File: config.mk
export PLATFORM = asap7
export DESIGN_NAME = uart_word_rx
export DESIGN_NICKNAME = d
export VERILOG_FILES = /design/src/rtl/uart_word_rx.sv
export SDC_FILE = /design/constraint.sdc
export NUM_CORES = 1
export LEC_CHECK = 0
export BUFFER_PORTS_ARGS = -buffer_cell BUFx3_ASAP7_75t_R
export CAP_MARGIN = 10
export CORE_MARGIN = 0.5
export CORE_UTILIZATION = 60
export CORNER = BC
export DETAILED_ROUTE_END_ITERATION = 8
export PLACE_DENSITY = 0.92
export SLEW_MARGIN = 10
export SYNTH_ARGS = -nofsm -noshare
export SYNTH_HDL_FRONTEND = slang
export SYNTH_SLANG_ARGS = --single-unit
File: constraint.sdc
# times in ps, capacitances in fF
create_clock -name clk -period 315 [get_ports clk]
set_input_delay 31.5 -clock clk [delete_from_list [all_inputs] [get_ports clk]]
set_output_delay 31.5 -clock clk [all_outputs]
set_load 5 [all_outputs]
File: src/rtl/uart_word_rx.sv
// -----------------------------------------------------------------------------
// uart_word_rx
//
// Receive side of the 32-bit word link. Recovers 8N1 UART bytes from an
// asynchronous serial line. Each bit is decided by a 3-sample majority vote
// taken around mid-bit. Four consecutive bytes, LSB byte first, are assembled
// into one 32-bit word. The completed word is presented with a one-cycle valid
// strobe.
//
// Parameters
//   CLKS_PER_BIT  clk cycles per UART bit (>= 8)
//   TIMEOUT_BITS  idle bit-times allowed between the bytes of one word before
//                 the partial word is abandoned
//
// Ports
//   clk                in   system clock
//   rst                in   asynchronous, active-high reset
//   rx_serial          in   asynchronous serial input, idle high
//   o_sys_data         out  last completed word; byte0 in [7:0], byte3 in [31:24]
//   sys_rx_data_valid  out  one-cycle pulse: o_sys_data updated this cycle
//   frame_error        out  one-cycle pulse: stop bit sampled low
//   word_timeout       out  one-cycle pulse: partial word abandoned
//   rx_busy            out  byte in flight or word partially assembled
// -----------------------------------------------------------------------------
module uart_word_rx #(
  parameter int CLKS_PER_BIT = 434,
  parameter int TIMEOUT_BITS = 20
) (
  input  logic        clk,
  input  logic        rst,
  input  logic        rx_serial,
  output logic [31:0] o_sys_data,
  output logic        sys_rx_data_valid,
  output logic        frame_error,
  output logic        word_timeout,
  output logic        rx_busy
);

  localparam int BW         = $clog2(CLKS_PER_BIT);
  localparam int HALF       = CLKS_PER_BIT / 2;
  localparam int IDLE_LIMIT = TIMEOUT_BITS * CLKS_PER_BIT;
  localparam int IW         = $clog2(IDLE_LIMIT + 1);

  localparam logic [BW-1:0] CNT_LO    = BW'(HALF - 1);
  localparam logic [BW-1:0] CNT_MID   = BW'(HALF);
  localparam logic [BW-1:0] CNT_HI    = BW'(HALF + 1);
  localparam logic [BW-1:0] CNT_LAST  = BW'(CLKS_PER_BIT - 1);
  localparam logic [IW-1:0] IDLE_LAST = IW'(IDLE_LIMIT - 1);

  typedef enum logic [1:0] {IDLE, START, DATA, STOP} state_t;

  state_t          state, state_nxt;
  logic [1:0]      sync;
  logic            rxs;
  logic [BW-1:0]   baud_cnt;
  logic [2:0]      bit_idx;
  logic [7:0]      shreg;
  logic            s_lo, s_mid;
  logic            armed;
  logic [1:0]      byte_cnt;
  logic [23:0]     lanes;
  logic [IW-1:0]   idle_cnt;

  logic at_lo, at_mid, at_hi, vote;
  logic start_go, bit_shift, accept, ferr, tmo;

  // Two-flop synchronizer; resets to the idle (high) line level so reset
  // release never looks like a start edge.
  always_ff @(posedge clk or posedge rst) begin
    if (rst) sync <= 2'b11;
    // NOTE: sequential state uses non-blocking assignments so every flop
    // samples the pre-edge values of the others.
    else     sync <= {sync[0], rx_serial};
  end

  assign rxs    = sync[1];
  assign at_lo  = (baud_cnt == CNT_LO);
  assign at_mid = (baud_cnt == CNT_MID);
  assign at_hi  = (baud_cnt == CNT_HI);
  // Third sample is the live synchronizer output at H+1.
  assign vote   = (s_lo & s_mid) | (s_lo & rxs) | (s_mid & rxs);

  assign rx_busy = (state != IDLE) || (byte_cnt != 2'd0);

  // State register
  always_ff @(posedge clk or posedge rst) begin
    if (rst) state <= IDLE;
    else     state <= state_nxt;
  end

  // Next-state and control strobes
  always_comb begin
    // NOTE: every output of this block gets a default first, so no path can
    // leave a value unassigned and infer a latch.
    state_nxt = state;
    start_go  = 1'b0;
    bit_shift = 1'b0;
    accept    = 1'b0;
    ferr      = 1'b0;
    // Timeout is independent of the FSM: a start edge in the same cycle still
    // proceeds, and that byte becomes byte 0 of a fresh word.
    tmo       = (state == IDLE) && (byte_cnt != 2'd0) && (idle_cnt == IDLE_LAST);
    unique case (state)
      IDLE: begin
        if (!rxs && armed) begin
          state_nxt = START;
          start_go  = 1'b1;
        end
      end
      START: begin
        if (at_hi) state_nxt = vote ? IDLE : DATA;
      end
      DATA: begin
        if (at_hi) begin
          bit_shift = 1'b1;
          if (bit_idx == 3'd7) state_nxt = STOP;
        end
      end
      STOP: begin
        // Returning to IDLE at mid stop bit lets the next start bit be caught
        // even when frames are sent back to back.
        if (at_hi) begin
          accept    = vote;
          ferr      = ~vote;
          state_nxt = IDLE;
        end
      end
      default: state_nxt = IDLE;
    endcase
  end

  // Bit timing and sampling
  always_ff @(posedge clk or posedge rst) begin
    if (rst) begin
      baud_cnt <= '0;
      bit_idx  <= '0;
      shreg    <= '0;
      s_lo     <= 1'b1;
      s_mid    <= 1'b1;
      armed    <= 1'b1;
    end else begin
      if (start_go)
        baud_cnt <= '0;
      else if (state != IDLE)
        baud_cnt <= (baud_cnt == CNT_LAST) ? '0 : baud_cnt + 1'b1;

      if (at_lo)  s_lo  <= rxs;
      if (at_mid) s_mid <= rxs;

      if (state == START && at_hi) bit_idx <= '0;
      else if (bit_shift)          bit_idx <= bit_idx + 1'b1;

      if (bit_shift) shreg <= {vote, shreg[7:1]};

      // After a frame error the line must return high before another start
      // is accepted, so a held-low break produces a single error.
      if (ferr)     armed <= 1'b0;
      else if (rxs) armed <= 1'b1;
    end
  end

  // Word assembly, inter-byte timeout and output pulses
  always_ff @(posedge clk or posedge rst) begin
    if (rst) begin
      // NOTE: the lane storage is reset along with the control state so that
      // no byte of an interrupted word can leak into a later one.
      lanes             <= '0;
      byte_cnt          <= '0;
      idle_cnt          <= '0;
      o_sys_data        <= '0;
      sys_rx_data_valid <= 1'b0;
      frame_error       <= 1'b0;
      word_timeout      <= 1'b0;
    end else begin
      sys_rx_data_valid <= accept && (byte_cnt == 2'd3);
      frame_error       <= ferr;
      word_timeout      <= tmo;

      if (state_nxt != IDLE || byte_cnt == 2'd0 || tmo)
        idle_cnt <= '0;
      else
        idle_cnt <= idle_cnt + 1'b1;

      if (tmo || ferr) begin
        byte_cnt <= '0;
      end else if (accept) begin
        byte_cnt <= byte_cnt + 1'b1;
        unique case (byte_cnt)
          2'd0: lanes[7:0]   <= shreg;
          2'd1: lanes[15:8]  <= shreg;
          2'd2: lanes[23:16] <= shreg;
          2'd3: o_sys_data   <= {shreg, lanes};
          default: ;
        endcase
      end
    end
  end

endmodule

==> metrics list, run 1 <==
- Maximum net fanout on the critical path: 32
* Maximum number of pins on one net before global-route repair: 45
* Area growth from synthesis to layout: 13.9%
* First-pass GRT wire length: 1970 µm
- In the detailed route, the total length drawn on M3 is 651 µm.
- Final design utilization: 69.7%
- For this configuration, the core starts out at a cell density of 61.2%.
- Seq/Total Area, Yosys: 53.6%
* Internal power contribution: 487 µW
- Post-route minimum period: 277 ps
- Vias in the first global route: 4234
- The routed design has 1160 µm of wire.
- In the post-synthesis netlist, the cell with the most instances is DFFASRHQNx1_ASAP7_75t_R.
- For this run, the number of Yosys warnings is 1.
- M2 Routed Length: 386 µm
- Setup crit start: baud_cnt[4]$_DFFE_PP0P_
- The mapped netlist covers 72.1 µm².
- Sorting the synthesized cells by how often they occur yields DFFASRHQNx1_ASAP7_75t_R (102), AND2x2_ASAP7_75t_R (69), AOI21x1_ASAP7_75t_R (67).
* Number of cells upsized or downsized after cts: 0
- Max-slew violation total from the final report: 0
* M4 wire length: 104 µm
- For this run, asynchronously set or reset flops after synthesis account for 100%.
- Counting the buffers created by CTS gives 9.
* TritonCTS clock tree: done
* Vias post-DR: 4520
* Area enclosed by the die boundary: 143 µm²
- Floorplan die width: 12.0 µm
- In this run the critical register-to-register path is launched from baud_cnt[4]$_DFFE_PP0P_.
- The worst hold path begins at rx_serial.
* Core footprint: 118 µm²
* Ranking of synthesized cells by area: DFFASRHQNx1_ASAP7_75t_R (54%), AOI21x1_ASAP7_75t_R (11%), AND2x2_ASAP7_75t_R (8.4%)
- Number of clock sinks: 102
- Each instance of the synthesized netlist takes up on average 0.153 µm².
- Net count, final: 601
- Vias per cell: 6.63
- Counting the fill cells in the layout gives 546.
- Ports: 39
* Total count of hold-check failures in the final report: 0
- On the final layout, the worst clock skew is 3.76 ps.
* Startpoint kind of the worst setup timing path: flip-flop
- HPWL after detailed placement: 839 µm
* Power density over cell area: 9040 nW/µm²
- Yosys top cell area share: 53.6%
* Number of optimization iterations in the first detailed-route pass: 3
- The clock reaches the later pin of the worst-skew pair after 49 ps.
* Post-detailed-route wirelength per cell: 1.70 µm
- Die height: 12.0 µm
* Share of cells above drive strength 1: 27.1%
- By startpoint and endpoint, the worst setup path is classified as flip-flop to flip-flop.
- Port buffering added 38 buffers.
- Unrepaired setup endpoints after global routing: no
- Clock-pin slew was measured on the worst setup and hold paths at 20 ps.
- H-tree levels: 3
- Result of the run: finished clean
- Worst relative slew slack: 52.4%
- Max clock buf depth: 2
* Summed negative setup slack over all endpoints: 0 ps
* Relative contribution of the clock network to total power: 37.2%
- Endpoint class of the critical path: flip-flop
- Placed cell areas: 80.3 µm²
- For the worst setup path, the data arrival time is 311 ps.
* Power dissipated by switching net loads: 255 µW
- Measured slew at the worst slew-check pin: 152 ps
- The path class of the tightest hold or removal check is input pin to flip-flop.
- After layout, the worst path uses 87.8% of the clock period.
* Achievable frequency: 3.62 GHz
* Switching Fraction: 34.4%
* Diodes inserted: 0
* Total global routing overflow: 0
* Cell variety after synth: 29
- Sequential cells account for 44.6% of the total power.
- The tool flagged a number of max-cap violations equal to 0.
- Global routing consumed, over all layers together, 10.9% of the routing resources.
* Critical path required time: 350 ps
- In the synthesized netlist, the number of instances is 470.
* Placement row count: 40
- The detail route stage leaves a number of antenna-violating nets equal to 0.
* Routability Congestion: 0.522
- Library cell with the largest summed area after synthesis: DFFASRHQNx1_ASAP7_75t_R
* Post-CTS repair timing setup buffer count: 0
* Combinational Power Share: 18.2%
* FF+latch count, synth: 102
- The first routing iteration left 140 violations.
- Clock root buffer: BUFx4_ASAP7_75t_R
* Synth Flop Type: DFFASRHQNx1_ASAP7_75t_R
- The worst-case IR drop observed on VDD is 4050 µV.
- The finished cells cover 82.1 µm².
* DRC violations left: 0
* Final setup fails: 0
- Summed over all cells, the static leakage comes to 0.0389 µW.
## registers in the layout (all words and copies together), names as in the netlist, 2 cells and up
signal / flops
state: 2
baud_cnt: 9
idle_cnt: 14
sync: 2
bit_idx: 3
lanes: 24
o_sys_data: 32
shreg: 8
byte_cnt: 2
## stage by stage
step           hold WS (ps)  power, µW  cells  setup slack [ps]
2_1_floorplan          21.5        467    571              12.4
3_3_place_gp           31.0        469    665              52.9
3_5_place_dp           31.7        473    665              47.1
4_1_cts                2.31        743    682              43.4
5_1_grt               0.404        765    682              32.9
6_report               2.93        742    682              38.4
## layer usage
layer / track usage (%) / part of all wire, % / up-vias
M1: - / - / 1686
M2: 24.9 / 33 / 2530
M3: 23.6 / 56 / 269
M4: 2.74 / 9.0 / 35
M5: 2.20 / 1.5 / 0
M6: 0 / 0 / 0
M7: 0 / 0 / -
## power groups by stage
stage / sequential [µW] / combinational [µW] / clock [µW]
after global placement: 339 / 130 / 0
after CTS: 331 / 134 / 279
final: 331 / 135 / 276
after floorplan: 325 / 142 / 0
after global routing: 333 / 141 / 291
after detailed placement: 340 / 133 / 0
## repair_timing
item,4_1_cts,5_1_grt
endpoints found under the setup margin,0,0
hold endpoints to repair,1,0
hold buffers,2,0
## cell usage in the layout, fill, tap and decap left out, types with 12 or more instances in the layout
master and instances:
INVx1_ASAP7_75t_R 63, DFFASRHQNx1_ASAP7_75t_R 102, AND4x1_ASAP7_75t_R 13, OR3x1_ASAP7_75t_R 15, AND3x1_ASAP7_75t_R 20, OR4x1_ASAP7_75t_R 12
AOI21x1_ASAP7_75t_R 67, BUFx3_ASAP7_75t_R 44, TIEHIx1_ASAP7_75t_R 102, AND2x2_ASAP7_75t_R 69
## critical path, stage by stage (launching register included)
cell                     delay (ps)
DFFASRHQNx1_ASAP7_75t_R          61
OR2x2_ASAP7_75t_R                25
OR4x1_ASAP7_75t_R                47
OR5x2_ASAP7_75t_R                80
AND2x2_ASAP7_75t_R               31
AOI21x1_ASAP7_75t_R              10
## cells by family (layout without fill, tap and decap cells)
family | after synthesis | in the layout | share of synthesized area, %
simple gates | 165 | 165 | 21.2
flops | 102 | 102 | 53.6
compound gates | 96 | 96 | 15.2
buf+inv | 95 | 126 | 7.52
xor+xnor | 10 | 10 | 2.22
fa+ha+maj | 1 | 1 | 0.182
other cells | 1 | 102 | 0.0606
## layout make-up
cell class	count	area (µm²)	share of cell area, %
tie	102	4.46	5.43
clock buffer	15	1.72	2.09
inverter	64	2.81	3.43
tap	80	2.33	2.84
sequential	102	38.7	47.1
timing repair buffer	47	4.14	5.04
multi-input combinational	272	28.0	34.1
## path summary, 6_finish.rpt
check,endpoint,slack [ps],cells after the start
worst max-delay path,o_sys_data[10]$_DFFE_PP0P_,38,5
worst min-delay path,sync[0]$_DFF_PP1_,3,3
worst max register to register,o_sys_data[10]$_DFFE_PP0P_,38,5
worst min register to register,sync[1]$_DFF_PP1_,32,1
max in group asynchronous,o_sys_data[18]$_DFFE_PP0P_,215,3
min in group asynchronous,word_timeout$_DFF_PP0_,11,2
No activity file was read; power rests on OpenSTA's default activity.
==> inputs of run 2 (changes only) <==
--- a/config.mk
+++ b/config.mk
@@ -12,6 +12,7 @@
 export CORNER = BC
 export DETAILED_ROUTE_END_ITERATION = 8
 export PLACE_DENSITY = 0.92
+export REMOVE_ABC_BUFFERS = 1
 export SLEW_MARGIN = 10
 export SYNTH_ARGS = -nofsm -noshare
 export SYNTH_HDL_FRONTEND = slang
==> run 2 against run 1 <==
Effect of this change: sequential share of layout area is 0.13 points higher; flip-flop and latch count unchanged; worst setup slack better by 2.2 ps; clock skew fell by 0.20 ps; cell area decreased by 0.28%; maximum frequency up 0.81%; first-iteration DRC count decreased by 11%; via count shrank 0.82%; total power rose by 0.43%; non-clock buffer count fell by 3; die area stayed put; clock power grew 2%; largest cell class unchanged; largest power group unchanged; highest routed layer unchanged.
==> metrics list, run 2 (same netlist as run 1, synthesis figures left out) <==
* HPWL after detailed placement: 817 µm
- Walking the worst path, the cells encountered are OR2x2 > OR4x1 > OR5x2 > AND2x2 > AOI21x1.
* First-pass GRT wire length: 1960 µm
- The floorplan step set the die width to 12.0 µm.
- Worst path buffer plus inverter count: 0
- The floorplan step defined a die boundary enclosing 143 µm².
* Signal arrival time at the worst endpoint: 309 ps
- Cell type of the slowest stage on the worst timing path: OR5x2_ASAP7_75t_R
* Share of cells above drive strength 1: 26.7%
* H-tree levels: 3
- STA classifies the critical path endpoint as a flip-flop.
* Routability Congestion: 0.521
- Entering global routing, the biggest net connects 50 pins.
- For this run, the top clock speed supported by timing is 3.64 GHz.
- Maximum net fanout on the critical path: 32
- In this run the worst hold path is classified as input pin to flip-flop.
* Total M3 wirelength after detailed routing: 638 µm
- Leaving out fill and tap cells, the most frequent cells in the layout are DFFASRHQNx1_ASAP7_75t_R (102), TIEHIx1_ASAP7_75t_R (102), AND2x2_ASAP7_75t_R (69).
- The run finished with clean final reports.
* Total count of hold-check failures in the final report: 0
- Dividing total power by cell area gives a power density of 9100 nW/µm².
* Measured slew at the worst slew-check pin: 126 ps
- # placed instances: 662
* Initial core utilization: 61.2%
* Total global routing overflow: 0
- Number of design-rule violations left by the first detailed-router iteration: 125
* Worst relative slew slack: 60.6%
- M2 Routed Length: 390 µm
- Across the run, the number of max-cap violations was 0.
- Ports: 39
- DRC violations left: 0
* Clock insertion delay at the later pin of the skew report: 49 ps
- Number of clock sinks: 102
* Post-detailed-route wirelength per cell: 1.68 µm
* Area growth from synthesis to layout: 13.5%
- The routed design could run at a clock period as short as 274 ps.
- Core footprint: 118 µm²
- Worst Setup Slack, final: 40.6 ps
- The floorplan has 40 rows.
- Vias per cell: 6.60
- Number of flip-flops in the largest register: 32
* Clock root buffer: BUFx4_ASAP7_75t_R
- In the final design database the tool counted 598 nets.
- The kind of cell with the highest combined delay along the critical path is simple AND/OR/NAND/NOR gates.
- CP Class: flip-flop to flip-flop
- In this run the remaining antenna-violating nets after routing total 0.
- Final design utilization: 69.5%
- Vias post-DR: 4483
- Clock skew on the completed layout was measured at 3.56 ps.
- For this run, the slowest stage of the critical path takes 80 ps.
- The worst setup path is launched from a flip-flop.
- Final worst-path cycle share: 87.1%
- More flip-flops sit in one register than any other, and that register is o_sys_data.
- For this design the static power due to leakage is 0.0386 µW.
- Gr usage total: 10.7%
- Wires add up to 1140 µm.
- Worst slack at placement: 46.8 ps
* Largest registers ranked by flip-flop count: o_sys_data (32), lanes (24), idle_cnt (14)
- After clock tree synthesis, the clock-pin slew on the worst setup and hold paths is 20 ps.
* Diodes inserted: 0
* Unrepaired setup endpoints after global routing: no
- Die height: 12.0 µm
* Max-slew violation total from the final report: 0
- Before antenna repair, the detailed router went through 4 iterations.
- Summed negative setup slack over all endpoints: 0 ps
- TritonCTS built the clock tree.
- In the detailed route, the total length drawn on M4 is 89 µm.
- Counting the buffers created by CTS gives 9.
- The via count of the first global-routing pass came to 4249.
- For the worst setup path, the data required time is 350 ps.
- Number of port buffers: 38
- Peak supply drop: 4030 µV
- The clock passes through at most 2 buffers.
- The finished layout holds 679 standard cells, fillers aside.
* Final setup fails: 0
* Post-CTS repair timing setup buffer count: 0
[run 2: final cells by class]
cell class | instances | area, µm²
Timing Repair Buffer | 44 | 3.88
Tap cell | 80 | 2.33
Sequential cell | 102 | 38.7
Tie cell | 102 | 4.46
Inverter | 64 | 2.81
Multi-Input combinational cell | 272 | 28.0
Clock inverter | 2 | 0.175
Clock buffer | 13 | 1.57
Fill cell | 582 | 35.9
[run 2: worst register-to-register path, stage delays in order, from the launching register on]
cell and delay [ps]:
DFFASRHQNx1_ASAP7_75t_R 62, OR2x2_ASAP7_75t_R 25, OR4x1_ASAP7_75t_R 47, OR5x2_ASAP7_75t_R 83, AND2x2_ASAP7_75t_R 34, AOI21x1_ASAP7_75t_R 9
[run 2: through the flow]
step                hold slack (ps)  cell area, µm²  total power, µW
finish                         2.39            81.9              746
global route                  0.442            81.9              770
CTS                            2.22            81.9              747
detailed placement             31.8            80.0              472
global placement               31.3            80.0              468
floorplan                      21.5            73.9              451
[run 2: final timing paths]
check                                              from                         end  slack [ps]  cells after the start
worst max-delay path            baud_cnt[4]$_DFFE_PP0P_   o_sys_data[0]$_DFFE_PP0P_          41                      5
worst min-delay path                          rx_serial           sync[0]$_DFF_PP1_           2                      3
worst max register to register  baud_cnt[4]$_DFFE_PP0P_   o_sys_data[0]$_DFFE_PP0P_          41                      5
worst min register to register        sync[0]$_DFF_PP1_           sync[1]$_DFF_PP1_          31                      1
max in group asynchronous                           rst  o_sys_data[26]$_DFFE_PP0P_         226                      3
min in group asynchronous                           rst       idle_cnt[9]$_DFF_PP0_           4                      2
[run 2: timing repair]
item | CTS | global route
resized for setup | 0 | 0
hold buffers | 2 | 0
endpoints found under the hold margin | 1 | 0
[run 2: per-layer routing]
layer	global-route usage [%]	vias up	part of all wire [%]
M1	-	1680	-
M7	0	-	0
M4	2.19	38	7.8
M2	24.6	2501	34
M3	23.0	264	56
M6	0	0	0
M5	2.64	0	1.8
[run 2: report_power, final]
group / switching [µW] / internal (µW)
registers: 31.7 / 302
clock network: 154 / 127
logic: 77.0 / 54.1
total: 263 / 482
